==> src/rtl/mem_copier_if.sv <==
// Bus between a mem_copier engine, its controller and the single-port data memory.
// Control is start/busy/done: start is taken only while idle, busy spans the copy, done pulses once on completion.
interface mem_copier_if #(
    parameter int WIDTH      = 8,
    parameter int LENGTH     = 256,
    parameter int ADDR_WIDTH = $clog2(LENGTH)
);
    logic                  start;
    logic                  abort;
    logic [ADDR_WIDTH-1:0] src;
    logic [ADDR_WIDTH-1:0] dst;
    logic [ADDR_WIDTH:0]   count;
    logic                  busy;
    logic                  done;
    logic                  mem_wr_en;
    logic                  mem_rd_en;
    logic [ADDR_WIDTH-1:0] mem_addr;
    logic [WIDTH-1:0]      mem_wd;
    logic [WIDTH-1:0]      mem_rd;

    modport master (
        input  start, abort, src, dst, count, mem_rd,
        output busy, done, mem_wr_en, mem_rd_en, mem_addr, mem_wd
    );

    modport slave (
        output start, abort, src, dst, count, mem_rd,
        input  busy, done, mem_wr_en, mem_rd_en, mem_addr, mem_wd
    );
endinterface

==> src/rtl/mem_copier.sv <==
// Simple DMA engine: copies count words from src to dst inside one single-port memory,
// one read cycle and one write cycle per word, ascending with modulo-LENGTH wrap.
module mem_copier #(
    parameter int WIDTH      = 8,
    parameter int LENGTH     = 256,
    parameter int ADDR_WIDTH = $clog2(LENGTH)
) (
    input  logic         clk,
    input  logic         rst_n,
    mem_copier_if.master bus,
    output logic [1:0]   dbg_state_o
);
    localparam int CW = ADDR_WIDTH + 1;

    typedef enum logic [1:0] {IDLE = 2'd0, RD = 2'd1, WR = 2'd2, FIN = 2'd3} state_t;

    state_t                state_q, state_d;
    logic [ADDR_WIDTH-1:0] src_ptr_q, src_ptr_d;
    logic [ADDR_WIDTH-1:0] dst_ptr_q, dst_ptr_d;
    logic [CW-1:0]         remaining_q, remaining_d;
    logic [WIDTH-1:0]      data_q, data_d;

    always_ff @(posedge clk or negedge rst_n) begin
        if (!rst_n) begin
            state_q     <= IDLE;
            src_ptr_q   <= '0;
            dst_ptr_q   <= '0;
            remaining_q <= '0;
            data_q      <= '0;
        end else begin
            state_q     <= state_d;
            src_ptr_q   <= src_ptr_d;
            dst_ptr_q   <= dst_ptr_d;
            remaining_q <= remaining_d;
            data_q      <= data_d;
        end
    end

    always_comb begin
        state_d     = state_q;
        src_ptr_d   = src_ptr_q;
        dst_ptr_d   = dst_ptr_q;
        remaining_d = remaining_q;
        data_d      = data_q;
        case (state_q)
            IDLE: begin
                if (bus.start) begin
                    if (bus.count != '0) begin
                        src_ptr_d   = bus.src;
                        dst_ptr_d   = bus.dst;
                        remaining_d = bus.count;
                        state_d     = RD;
                    end else begin
                        state_d = FIN;
                    end
                end
            end
            RD: begin
                if (bus.abort) begin
                    state_d = IDLE;
                end else begin
                    data_d    = bus.mem_rd;
                    src_ptr_d = src_ptr_q + ADDR_WIDTH'(1);
                    state_d   = WR;
                end
            end
            WR: begin
                // The write is already on the bus, so it lands even when aborting.
                dst_ptr_d   = dst_ptr_q + ADDR_WIDTH'(1);
                remaining_d = remaining_q - CW'(1);
                if (bus.abort)                      state_d = IDLE;
                else if (remaining_q == CW'(1))     state_d = FIN;
                else                                state_d = RD;
            end
            FIN:     state_d = IDLE;
            default: state_d = IDLE;
        endcase
    end

    // Outputs decode only registered state, so reset drops them immediately.
    assign bus.busy      = (state_q == RD) || (state_q == WR);
    assign bus.done      = (state_q == FIN);
    assign bus.mem_rd_en = (state_q == RD);
    assign bus.mem_wr_en = (state_q == WR);
    assign bus.mem_addr  = (state_q == RD) ? src_ptr_q :
                           (state_q == WR) ? dst_ptr_q : '0;
    assign bus.mem_wd    = data_q;
    assign dbg_state_o   = state_q;
endmodule
==> src/flat_wrapper.sv <==
// flat-port wrapper written by rule: the top's interface ports become plain ports
module mem_copier_flat 
#(
    parameter int WIDTH      = 8,
    parameter int LENGTH     = 256,
    parameter int ADDR_WIDTH = $clog2(LENGTH)
)
  (clk, rst_n, dbg_state_o, bus_start, bus_abort, bus_src, bus_dst, bus_count, bus_mem_rd, bus_busy, bus_done, bus_mem_wr_en, bus_mem_rd_en, bus_mem_addr, bus_mem_wd);
  mem_copier_if #(.WIDTH(WIDTH), .LENGTH(LENGTH), .ADDR_WIDTH(ADDR_WIDTH)) bus_i ();
  input  logic clk;
  input  logic rst_n;
  output logic [1:0] dbg_state_o;
  input wire logic [$bits(bus_i.start)-1:0] bus_start;
  input wire logic [$bits(bus_i.abort)-1:0] bus_abort;
  input wire logic [$bits(bus_i.src)-1:0] bus_src;
  input wire logic [$bits(bus_i.dst)-1:0] bus_dst;
  input wire logic [$bits(bus_i.count)-1:0] bus_count;
  input wire logic [$bits(bus_i.mem_rd)-1:0] bus_mem_rd;
  output wire logic [$bits(bus_i.busy)-1:0] bus_busy;
  output wire logic [$bits(bus_i.done)-1:0] bus_done;
  output wire logic [$bits(bus_i.mem_wr_en)-1:0] bus_mem_wr_en;
  output wire logic [$bits(bus_i.mem_rd_en)-1:0] bus_mem_rd_en;
  output wire logic [$bits(bus_i.mem_addr)-1:0] bus_mem_addr;
  output wire logic [$bits(bus_i.mem_wd)-1:0] bus_mem_wd;
  assign bus_i.start = bus_start;
  assign bus_i.abort = bus_abort;
  assign bus_i.src = bus_src;
  assign bus_i.dst = bus_dst;
  assign bus_i.count = bus_count;
  assign bus_i.mem_rd = bus_mem_rd;
  assign bus_busy = bus_i.busy;
  assign bus_done = bus_i.done;
  assign bus_mem_wr_en = bus_i.mem_wr_en;
  assign bus_mem_rd_en = bus_i.mem_rd_en;
  assign bus_mem_addr = bus_i.mem_addr;
  assign bus_mem_wd = bus_i.mem_wd;
  mem_copier #(.WIDTH(WIDTH), .LENGTH(LENGTH), .ADDR_WIDTH(ADDR_WIDTH)) u_core (.clk(clk), .rst_n(rst_n), .bus(bus_i), .dbg_state_o(dbg_state_o));
endmodule
==> config.mk <==
export PLATFORM = ihp-sg13g2
export DESIGN_NAME = mem_copier_flat
export DESIGN_NICKNAME = d
export VERILOG_FILES = /design/src/rtl/mem_copier_if.sv /design/src/rtl/mem_copier.sv /design/src/flat_wrapper.sv
export SDC_FILE = /design/constraint.sdc
export NUM_CORES = 1
export LEC_CHECK = 0
export BUFFER_PORTS_ARGS = -buffer_cell sg13g2_buf_2
export CAP_MARGIN = 20
export CORE_ASPECT_RATIO = 1.4
export CORE_MARGIN = 35
export CORE_UTILIZATION = 30
export CTS_BUF_LIST = sg13g2_buf_2
export DETAILED_ROUTE_END_ITERATION = 16
export PLACE_DENSITY = 0.48
export SLEW_MARGIN = 20
export SYNTH_ARGS = -nofsm -noshare
export SYNTH_HDL_FRONTEND = slang
export SYNTH_SLANG_ARGS = --single-unit
==> constraint.sdc <==
create_clock -name clk -period 1.2 [get_ports clk]
set_input_delay 0.06 -clock clk [delete_from_list [all_inputs] [get_ports clk]]
set_output_delay 0.06 -clock clk [all_outputs]
set_load 0.005 [all_outputs]
# Yosys cells after proc, flatten, opt, wreduce, memory -nomap -nowiden

Cells that the tools add are included.

Logic and storage cells: 42
Register bits: 35
Input port bits: 37

Equal/unequal tests: 7
Reductions and logical operators: 8
Bitwise gates (word level): 1
$add $sub $neg: 3
Mux-type cells: 18

Operator list:

| operator              | number |
|---|---|
| $mux W8               | 7 |
| $pmux W8 S2           | 2 |
| $mux W9               | 2 |
| $pmux W9 S2           | 1 |
| $add A8 B1 Y8 const B | 2 |
| $mux W2               | 5 |
| $eq A9 B1 Y1 const B  | 1 |
| $reduce_bool A9 Y1    | 1 |
| $sub A9 B1 Y9 const B | 1 |
| $pmux W2 S4           | 1 |
| $eq A2 B2 Y1 const B  | 2 |
| $ne A2 B2 Y1 const B  | 2 |
| $reduce_and A4 Y1     | 1 |
| $reduce_bool A2 Y1    | 2 |
| $reduce_and A3 Y1     | 1 |
| $eq A2 B1 Y1 const B  | 1 |
| $logic_not A2 Y1      | 1 |
| $ne A2 B1 Y1 const B  | 1 |
| $reduce_and A2 Y1     | 1 |
| $logic_or A1 B1 Y1    | 1 |
| $not A1 Y1            | 1 |

# Logic depth before layout (Yosys ltp)

Gate-level depths: netlist of the first run.

Depth after elaboration: 4
Depth in mapped cells: 7
Depth with buffers taken out: 5

# Least setup slack after synthesis of the first run

OpenSTA, ideal clock, no wires.

Path kind: flip-flop to flip-flop
Start: register u_core.state_q[0], in the netlist u_core.dbg_state_o[0]
End: register u_core.src_ptr_q[6]
Library setup time: 0.139 ns
Setup slack: 0.202 ns
Arrival time: 0.860 ns
Clock period less this slack: 0.998 ns
Cell stages (with the launch flop): 8
Cells stage by stage: dfrbpq_1 buf_4 nor4_2 nand3_1 buf_4 and2_1 buf_4 a221oi_1

Longest elaborated chain between the ends: 3
Elaborated cells on any way between the ends: 8
Classes of those cells: 4 x eq/ne; 1 x mux; 3 x reduce/logical

RTL lines:

| element                                          | line             | text |
|---|---|---|
| from (decl)                                      | mem_copier.sv:17 | `state_t state_q, state_d;` |
| from (signal assigned)                           | mem_copier.sv:31 | `state_q <= state_d;` |
| $eq A2 B1 Y1 or $logic_not A2 Y1 (tied branches) | mem_copier.sv:45 | `case (state_q)` |
| $ne A2 B2 Y1 (no line) (tied with other cells)   | --               |  |
| $reduce_and A4 Y1 (no line)                      | --               |  |
| to (signal assigned)                             | mem_copier.sv:32 | `src_ptr_q <= src_ptr_d;` |
| to (decl)                                        | mem_copier.sv:18 | `logic [ADDR_WIDTH-1:0] src_ptr_q, src_ptr_d;` |

Parallel ways exist; a longest one is shown, timed or not.
A chain may end at the register's enable or synchronous reset.

# Final worst setup path of the first run

Start: register u_core.dst_ptr_q[2]
End: register u_core.dst_ptr_q[7]

Longest elaborated chain between the ends: 2

RTL lines:

| element                | line             | text |
|---|---|---|
| from (decl)            | mem_copier.sv:19 | `logic [ADDR_WIDTH-1:0] dst_ptr_q, dst_ptr_d;` |
| from (signal assigned) | mem_copier.sv:33 | `dst_ptr_q <= dst_ptr_d;` |
| $add A8 B1 Y8          | mem_copier.sv:69 | `dst_ptr_d = dst_ptr_q + ADDR_WIDTH'(1);` |
| $pmux W8 S2            | mem_copier.sv:45 |  |

Every way passes these cells.

==> results of run 1 <==
Yosys cell counts:
master and number:
and3_1 2, or3_1 2, nor4_1 6, buf_4 3, nor3_1 8, nor2_1 8, nand4_1 4, nor3_2 1
buf_2 7, dfrbpq_1 35, nor4_2 1, and4_1 2, nor2_2 2, a21oi_2 1, and2_1 7, or2_1 4
nor2b_1 1, nand2_1 8, nand2b_1 8, buf_1 8, a21oi_1 20, nand3_1 22, inv_1 36, or4_1 4
a22oi_1 20, mux2_1 10, o21ai_1 22, a21o_1 4, a221oi_1 11, nand2b_2 1
worst paths after layout:
check                      slack [ns]                     to  cells past startpoint
setup reg to reg                 0.07    u_core.dst_ptr_q[7]                      4
hold reg to reg                  0.32   u_core.bus.mem_wd[4]                      1
max in group asynchronous        0.79    u_core.dst_ptr_q[2]                      2
hold / removal                   0.04    u_core.src_ptr_q[3]                      3
min in group asynchronous        0.08  u_core.dbg_state_o[0]                      1
setup / recovery                 0.07    u_core.dst_ptr_q[7]                      4
per-stage QoR:
step / setup TNS (ns) / hold slack, ns / power, mW / worst slack [ns]
2_1_floorplan: 0 / 0.157 / 2.82 / 0.202
3_3_place_gp: 0 / 0.246 / 3.32 / 0.0566
3_5_place_dp: 0 / 0.244 / 3.32 / 0.0679
4_1_cts: 0 / 0.0154 / 3.81 / 0.0139
5_1_grt: -0.00550 / 0.00103 / 4.06 / -0.00195
6_report: 0 / 0.0365 / 3.81 / 0.0729
cell families after synthesis:
family / count (synthesis) / share of synthesized area
and+or+nand+nor: 91 / 0.224
AOI/OAI and AO/OA: 78 / 0.207
buffers and inverters: 54 / 0.0909
DFF: 35 / 0.432
muxes: 10 / 0.0457
sequential cells by signal, indices dropped and copies added, names as in the netlist:
signal,cells
u_core.bus.mem_wd,8
u_core.dbg_state_o,2
u_core.dst_ptr_q,8
u_core.remaining_q,9
u_core.src_ptr_q,8
report_power, final:
| group | internal, mW | switching, mW |
|---|---|---|
| Combinational | 0.530 | 0.554 |
| Clock | 0.160 | 0.291 |
| Sequential | 2.04 | 0.233 |
| Total | 2.73 | 1.08 |
worst register-to-register path: cells and delay by family, from the launching register on:
kind / cells / stage delay, ns
AND/OR/NAND/NOR: 4 / 0.78
flip-flops: 1 / 0.24
routing by layer:
layer	up-vias	part of all wire	routed length [µm]	track usage
Metal4	0	0.025	290	0
Metal2	1062	0.59	6800	0.124
Metal3	42	0.38	4410	0.0614
Metal1	1233	-	-	-
Metal5	-	0	0	0
area by class of cell:
type	count	area [µm²]
clock buffer	9	81.6
clock inverter	5	27.2
fill	842	7620
inverter	36	207
multi-input combinational	179	1930
sequential	35	1720
timing repair buffer	126	1250
what timing repair did:
item / CTS / global route
resized for setup: 6 / 19
pin swaps: 0 / 4
hold buffers: 13 / 1
hold endpoints to repair: 13 / 1
setup buffers: 5 / 9
setup endpoints to repair: 8 / 28
==> flow_metrics.py, run 1 <==
metrics = {
    "clock_tree": {
        "insertion_delay_ns": 0.25,
        "cts_sinks": 35,
        "htreeDepth": 3,
        "clockBufferDepth": 2,
        "cts_made_buffers": 9,
        "cts_root_buf": "buf_2",
        "tritoncts": "built",
        "clk_pin_slew_ns": 0.07,
    },
    "yosys": {
        "yosysSeqAreaShare": 0.432,
        "synth_top_area_cell": "dfrbpq_1",
        "ys_warn_count": 1,
        "synthCells": 268,
        "syn_nets": 305,
        "ys_types": 30,
        "synth_top_area_frac": 0.432,
        "ys_ff_latch": 35,
        "netlist_top_cells_area": "dfrbpq_1 43%, a22oi_1 5.5%, nand3_1 5.0%",
        "syn_area_um2": 3970,
        "syn_avg_cell_area_um2": 14.8,
    },
    "finish": {
        "fin_area_um2": 5210,
        "final_core_util": 0.406,
        "final_cell_mix": "75 x buf_2, 39 x inv_1, 38 x buf_1, 33 x dfrbpq_1",
        "layout_commonest_cell": "buf_2",
        "antenna_cells": 0,
        "final_cells": 390,
        "area_delta_synth_final_pct": 31.1,
        "layout-drive-gt1-share": 0.259,
        "final_nets": 424,
    },
    "floorplanning": {
        "fp.coreArea_um2": 12800,
        "tap_cells": 0,
        "rows": 35,
        "fp.dieW_um": 167,
        "start_util": 0.310,
        "ios": 59,
        "dieHeight_um": 206,
        "dieArea_um2": 34500,
    },
    "critical_path": {
        "cp_max_fo": 5,
        "path_buf_inv": 0,
        "cpPeakStageDelay_ns": 0.26,
        "crit_type": "flop to flop",
        "arrival_ns": 1.27,
        "startpoint_type": "flop",
        "endpoint_kind": "flop",
        "crit_family": "simple AND/OR/NAND/NOR gates",
        "worst_path_max_delay_cell": "and4_2",
        "cp.required_ns": 1.34,
        "crit_chain": "and4_2 -> nand4_1 -> and3_1 -> or4_1",
        "setup.worst_path.start": "u_core.dst_ptr_q[2]",
        "rr_startpoint": "u_core.dst_ptr_q[2]",
    },
    "power_and_ir_drop": {
        "vdd_drop_max_v": 0.00545,
        "p_leak_nw": 499,
        "p_per_area_nw_per_um2": 732,
    },
    "routing": {
        "drt_wl_total_mm": 11.5,
        "wire_per_inst_um": 29.5,
        "drt-initial-drc-count": 126,
        "vias_per_cell": 5.99,
        "antenna_left": 0,
        "vias": 2337,
        "drc": 0,
        "drt_pass1_iterations": 4,
    },
    "sta": {
        "tightestPinTransition_ns": 0.252,
        "grt_setup_unrepaired": "yes",
        "finalCritPeriodShare": 0.939,
        "drv_slew": 0,
        "setup_viol": 0,
        "slew_headroom": 0.899,
        "skew_ns": 0.0104,
        "hold_violations": 0,
        "fin_crit_ns": 1.13,
        "fmax_mhz": 887,
        "fanout_violations": 0,
    },
    "global_route": {
        "antenna_found_initial": 0,
        "grt_usage": 0.0445,
        "grt_pass1_vias": 2357,
        "grt_max_degree": 9,
        "grt_pass1_wl_mm": 16.8,
        "overflow": 0,
    },
    "outcome": {
        "status": "completed",
    },
    "placement": {
        "dpl-instance-area_um2": 4680,
        "post-place-cells": 348,
        "gp_congestion": 0.511,
        "post-dp-hpwl_mm": 9.11,
        "portBuffers": 58,
    },
    "hold_path": {
        "min_path_type": "input port to flop",
        "hp-start": "bus_src[3]",
    },
    "run": {
        "cap_violations": 0,
    },
}
Note: power is estimated with default switching activity, not from simulation.
==> run 2: changes to the inputs <==
--- a/config.mk
+++ b/config.mk
@@ -5,6 +5,7 @@
 export SDC_FILE = /design/constraint.sdc
 export NUM_CORES = 1
 export LEC_CHECK = 0
+export ABC_AREA = 1
 export BUFFER_PORTS_ARGS = -buffer_cell sg13g2_buf_2
 export CAP_MARGIN = 20
 export CORE_ASPECT_RATIO = 1.4
==> flow_metrics.py, run 2 <==
metrics = {
    "placement": {
        "portBuffers": 58,
        "post-dp-hpwl_mm": 8.15,
        "gp_congestion": 0.496,
        "post-place-cells": 380,
        "post-place-ws_ns": 0.101,
    },
    "power_and_ir_drop": {
        "p_leak_nw": 501,
        "p_seq_frac": 0.595,
        "p_total_mw": 3.74,
        "p_sw_frac": 0.272,
        "comb_power_share": 0.290,
        "clockPowerShare": 0.115,
        "p_per_area_nw_per_um2": 720,
        "p_int_mw": 2.72,
        "vdd_drop_max_v": 0.00952,
        "switchingPower_mw": 1.02,
    },
    "clock_tree": {
        "cts_made_buffers": 9,
        "tritoncts": "built",
        "htreeDepth": 3,
        "cts_root_buf": "buf_2",
        "cts_sinks": 35,
        "clockBufferDepth": 2,
        "insertion_delay_ns": 0.25,
        "clk_pin_slew_ns": 0.06,
    },
    "critical_path": {
        "reg2regPathDepth": 6,
        "cp_max_fo": 4,
        "cp.required_ns": 1.14,
        "rr_endpoint": "u_core.dbg_state_o[0]",
        "endpoint_kind": "output pin",
        "crit_type": "flop to output pin",
        "critPathCapture": "bus_mem_addr[5]",
        "rr_startpoint": "u_core.dbg_state_o[0]",
        "arrival_ns": 1.04,
        "setup.worst_path.start": "u_core.dbg_state_o[0]",
        "startpoint_type": "flop",
        "ff2ff_setup_slack_ns": 0.12,
    },
    "yosys": {
        "synth_top_area_frac": 0.422,
        "synth_top_area_cell": "dfrbpq_1",
        "syn_area_um2": 4060,
        "synth_comb_area_leader": "simple AND/OR/NAND/NOR gates",
        "ys_types": 28,
        "syn_nets": 338,
        "synthCells": 301,
        "yosys.area_share.xor_xnor": 0.0107,
        "ys_ff_latch": 35,
        "ys_warn_count": 1,
        "ys_top_cells_by_count": "82 x nand2_1, 35 x dfrbpq_1, 30 x nor2_1",
        "synth-simple-area-share": 0.336,
        "syn_avg_cell_area_um2": 13.5,
        "synth_ff_type": "dfrbpq_1",
        "netlist_top_cells_area": "dfrbpq_1 42%, nand2_1 15%, o21ai_1 5.8%",
        "synth_compound_area_frac": 0.100,
        "yosysSeqAreaShare": 0.422,
        "synthMuxAreaShare": 0.0358,
        "synth_most_common_cell": "nand2_1",
    },
    "routing": {
        "drt_pass1_iterations": 4,
        "vias": 2164,
        "wire_per_inst_um": 24.3,
        "drt-initial-drc-count": 102,
        "vias_per_cell": 5.14,
        "drt_wl_total_mm": 10.2,
        "drc": 0,
        "antenna_left": 0,
    },
    "global_route": {
        "overflow": 0,
        "grt_pass1_vias": 2244,
        "grt_max_degree": 9,
        "grt_usage": 0.0400,
        "grt_pass1_wl_mm": 15.2,
        "antenna_found_initial": 0,
    },
    "finish": {
        "n_fill_cell": 898,
        "area_delta_synth_final_pct": 27.8,
        "regMostFlops": "u_core.remaining_q",
        "final_cell_mix": "80 x nand2_1, 78 x buf_2, 34 x inv_1, 33 x dfrbpq_1",
        "final_nets": 455,
        "layout_commonest_cell": "nand2_1",
        "layout-drive-gt1-share": 0.276,
        "final_core_util": 0.400,
        "largest_reg_flops": 9,
        "antenna_cells": 0,
        "final_cells": 421,
    },
    "sta": {
        "grt_setup_unrepaired": "yes",
        "skew_ns": 0.00812,
        "drv_slew": 0,
        "fanout_violations": 0,
        "finalCritPeriodShare": 0.913,
        "fin_ws_ns": 0.104,
        "tightestPinTransition_ns": 0.229,
        "holdWs_ns": 0.0285,
        "setup_viol": 0,
        "fin_crit_ns": 1.10,
        "slew_headroom": 0.909,
        "hold_violations": 0,
        "fmax_mhz": 913,
    },
    "floorplanning": {
        "dieHeight_um": 208,
        "start_util": 0.313,
        "ios": 59,
        "dieArea_um2": 34900,
        "fp.coreArea_um2": 13000,
        "fp.dieW_um": 168,
        "rows": 35,
        "tap_cells": 0,
    },
    "hold_path": {
        "min_path_cells": 3,
        "min_path_type": "input port to flop",
    },
    "outcome": {
        "status": "completed",
    },
    "run": {
        "cap_violations": 0,
    },
}
[run 2: cell count changes after synthesis, sizes merged, moves of 5 or more]
cell    change
nand2      +80
nand2b      -5
a22oi      -19
nor2b       +8
a221oi     -11
a21oi       -6
nor2       +26
nor3        -5
nor4        -6
buf         -9
and2        -7
[run 2: layout make-up]
type,count,area [µm²],area share
multi-input combinational,222,1980,0.381
sequential,35,1720,0.331
timing repair buffer,115,1170,0.226
inverter,35,212,0.0409
clock buffer,9,81.6,0.0157
clock inverter,5,27.2,0.00525
[run 2: metal layers]
metal   part of all wire  vias to the layer above  wire, µm  track usage
Metal1                 -                     1220         -            -
Metal2              0.61                      936      6210        0.106
Metal3              0.39                        8      4010       0.0592
Metal4            0.0033                        0        34            0
Metal5                 0                        -         0            0
[run 2: power groups by stage]
| stage | clock (mW) | sequential, mW | combinational (mW) |
|---|---|---|---|
| floorplan | 0 | 2.20 | 0.645 |
| global placement | 0 | 2.24 | 0.993 |
| detailed placement | 0 | 2.24 | 0.998 |
| CTS | 0.455 | 2.22 | 1.05 |
| global route | 0.500 | 2.25 | 1.23 |
| finish | 0.429 | 2.22 | 1.08 |
[run 2: repair_timing]
action | CTS | global route
setup buffers | 7 | 11
hold buffers | 10 | 0
gates resized for setup | 7 | 19
endpoints found under the hold margin | 9 | 0
pin swaps | 2 | 3
setup endpoints to repair | 8 | 29
[run 2: per-stage QoR]
step	area [µm²]	TNS (ns)
2_1_floorplan	4060	0
3_3_place_gp	4660	0
3_5_place_dp	4660	0
4_1_cts	5010	0
5_1_grt	5190	-0.145
6_report	5190	0
[run 2: logic make-up after synthesis]
family / count (synthesis)
and+or+nand+nor: 168
DFF: 35
AOI/OAI and AO/OA: 43
muxes: 8
xor gates and xnor gates: 3
buffers and inverters: 44
[run 2: worst max-delay path, cell delays in order (launching register included)]
cell	delay, ns
dfrbpq_2	0.22
inv_4	0.04
nor2_2	0.11
buf_2	0.11
buf_2	0.08
nand2_1	0.05
o21ai_1	0.06
buf_2	0.11
[run 2: how the worst min path moves through the flow]
stage                   from                    end  slack (ns)
5_1_grt         bus_count[0]  u_core.remaining_q[0]       0.001
3_3_place_gp   bus_mem_rd[5]   u_core.bus.mem_wd[5]        0.25
4_1_cts         bus_count[0]  u_core.remaining_q[0]        0.02
6_report        bus_count[0]  u_core.remaining_q[0]        0.03
3_5_place_dp   bus_mem_rd[7]   u_core.bus.mem_wd[7]        0.26
2_1_floorplan          rst_n   u_core.bus.mem_wd[0]        0.16
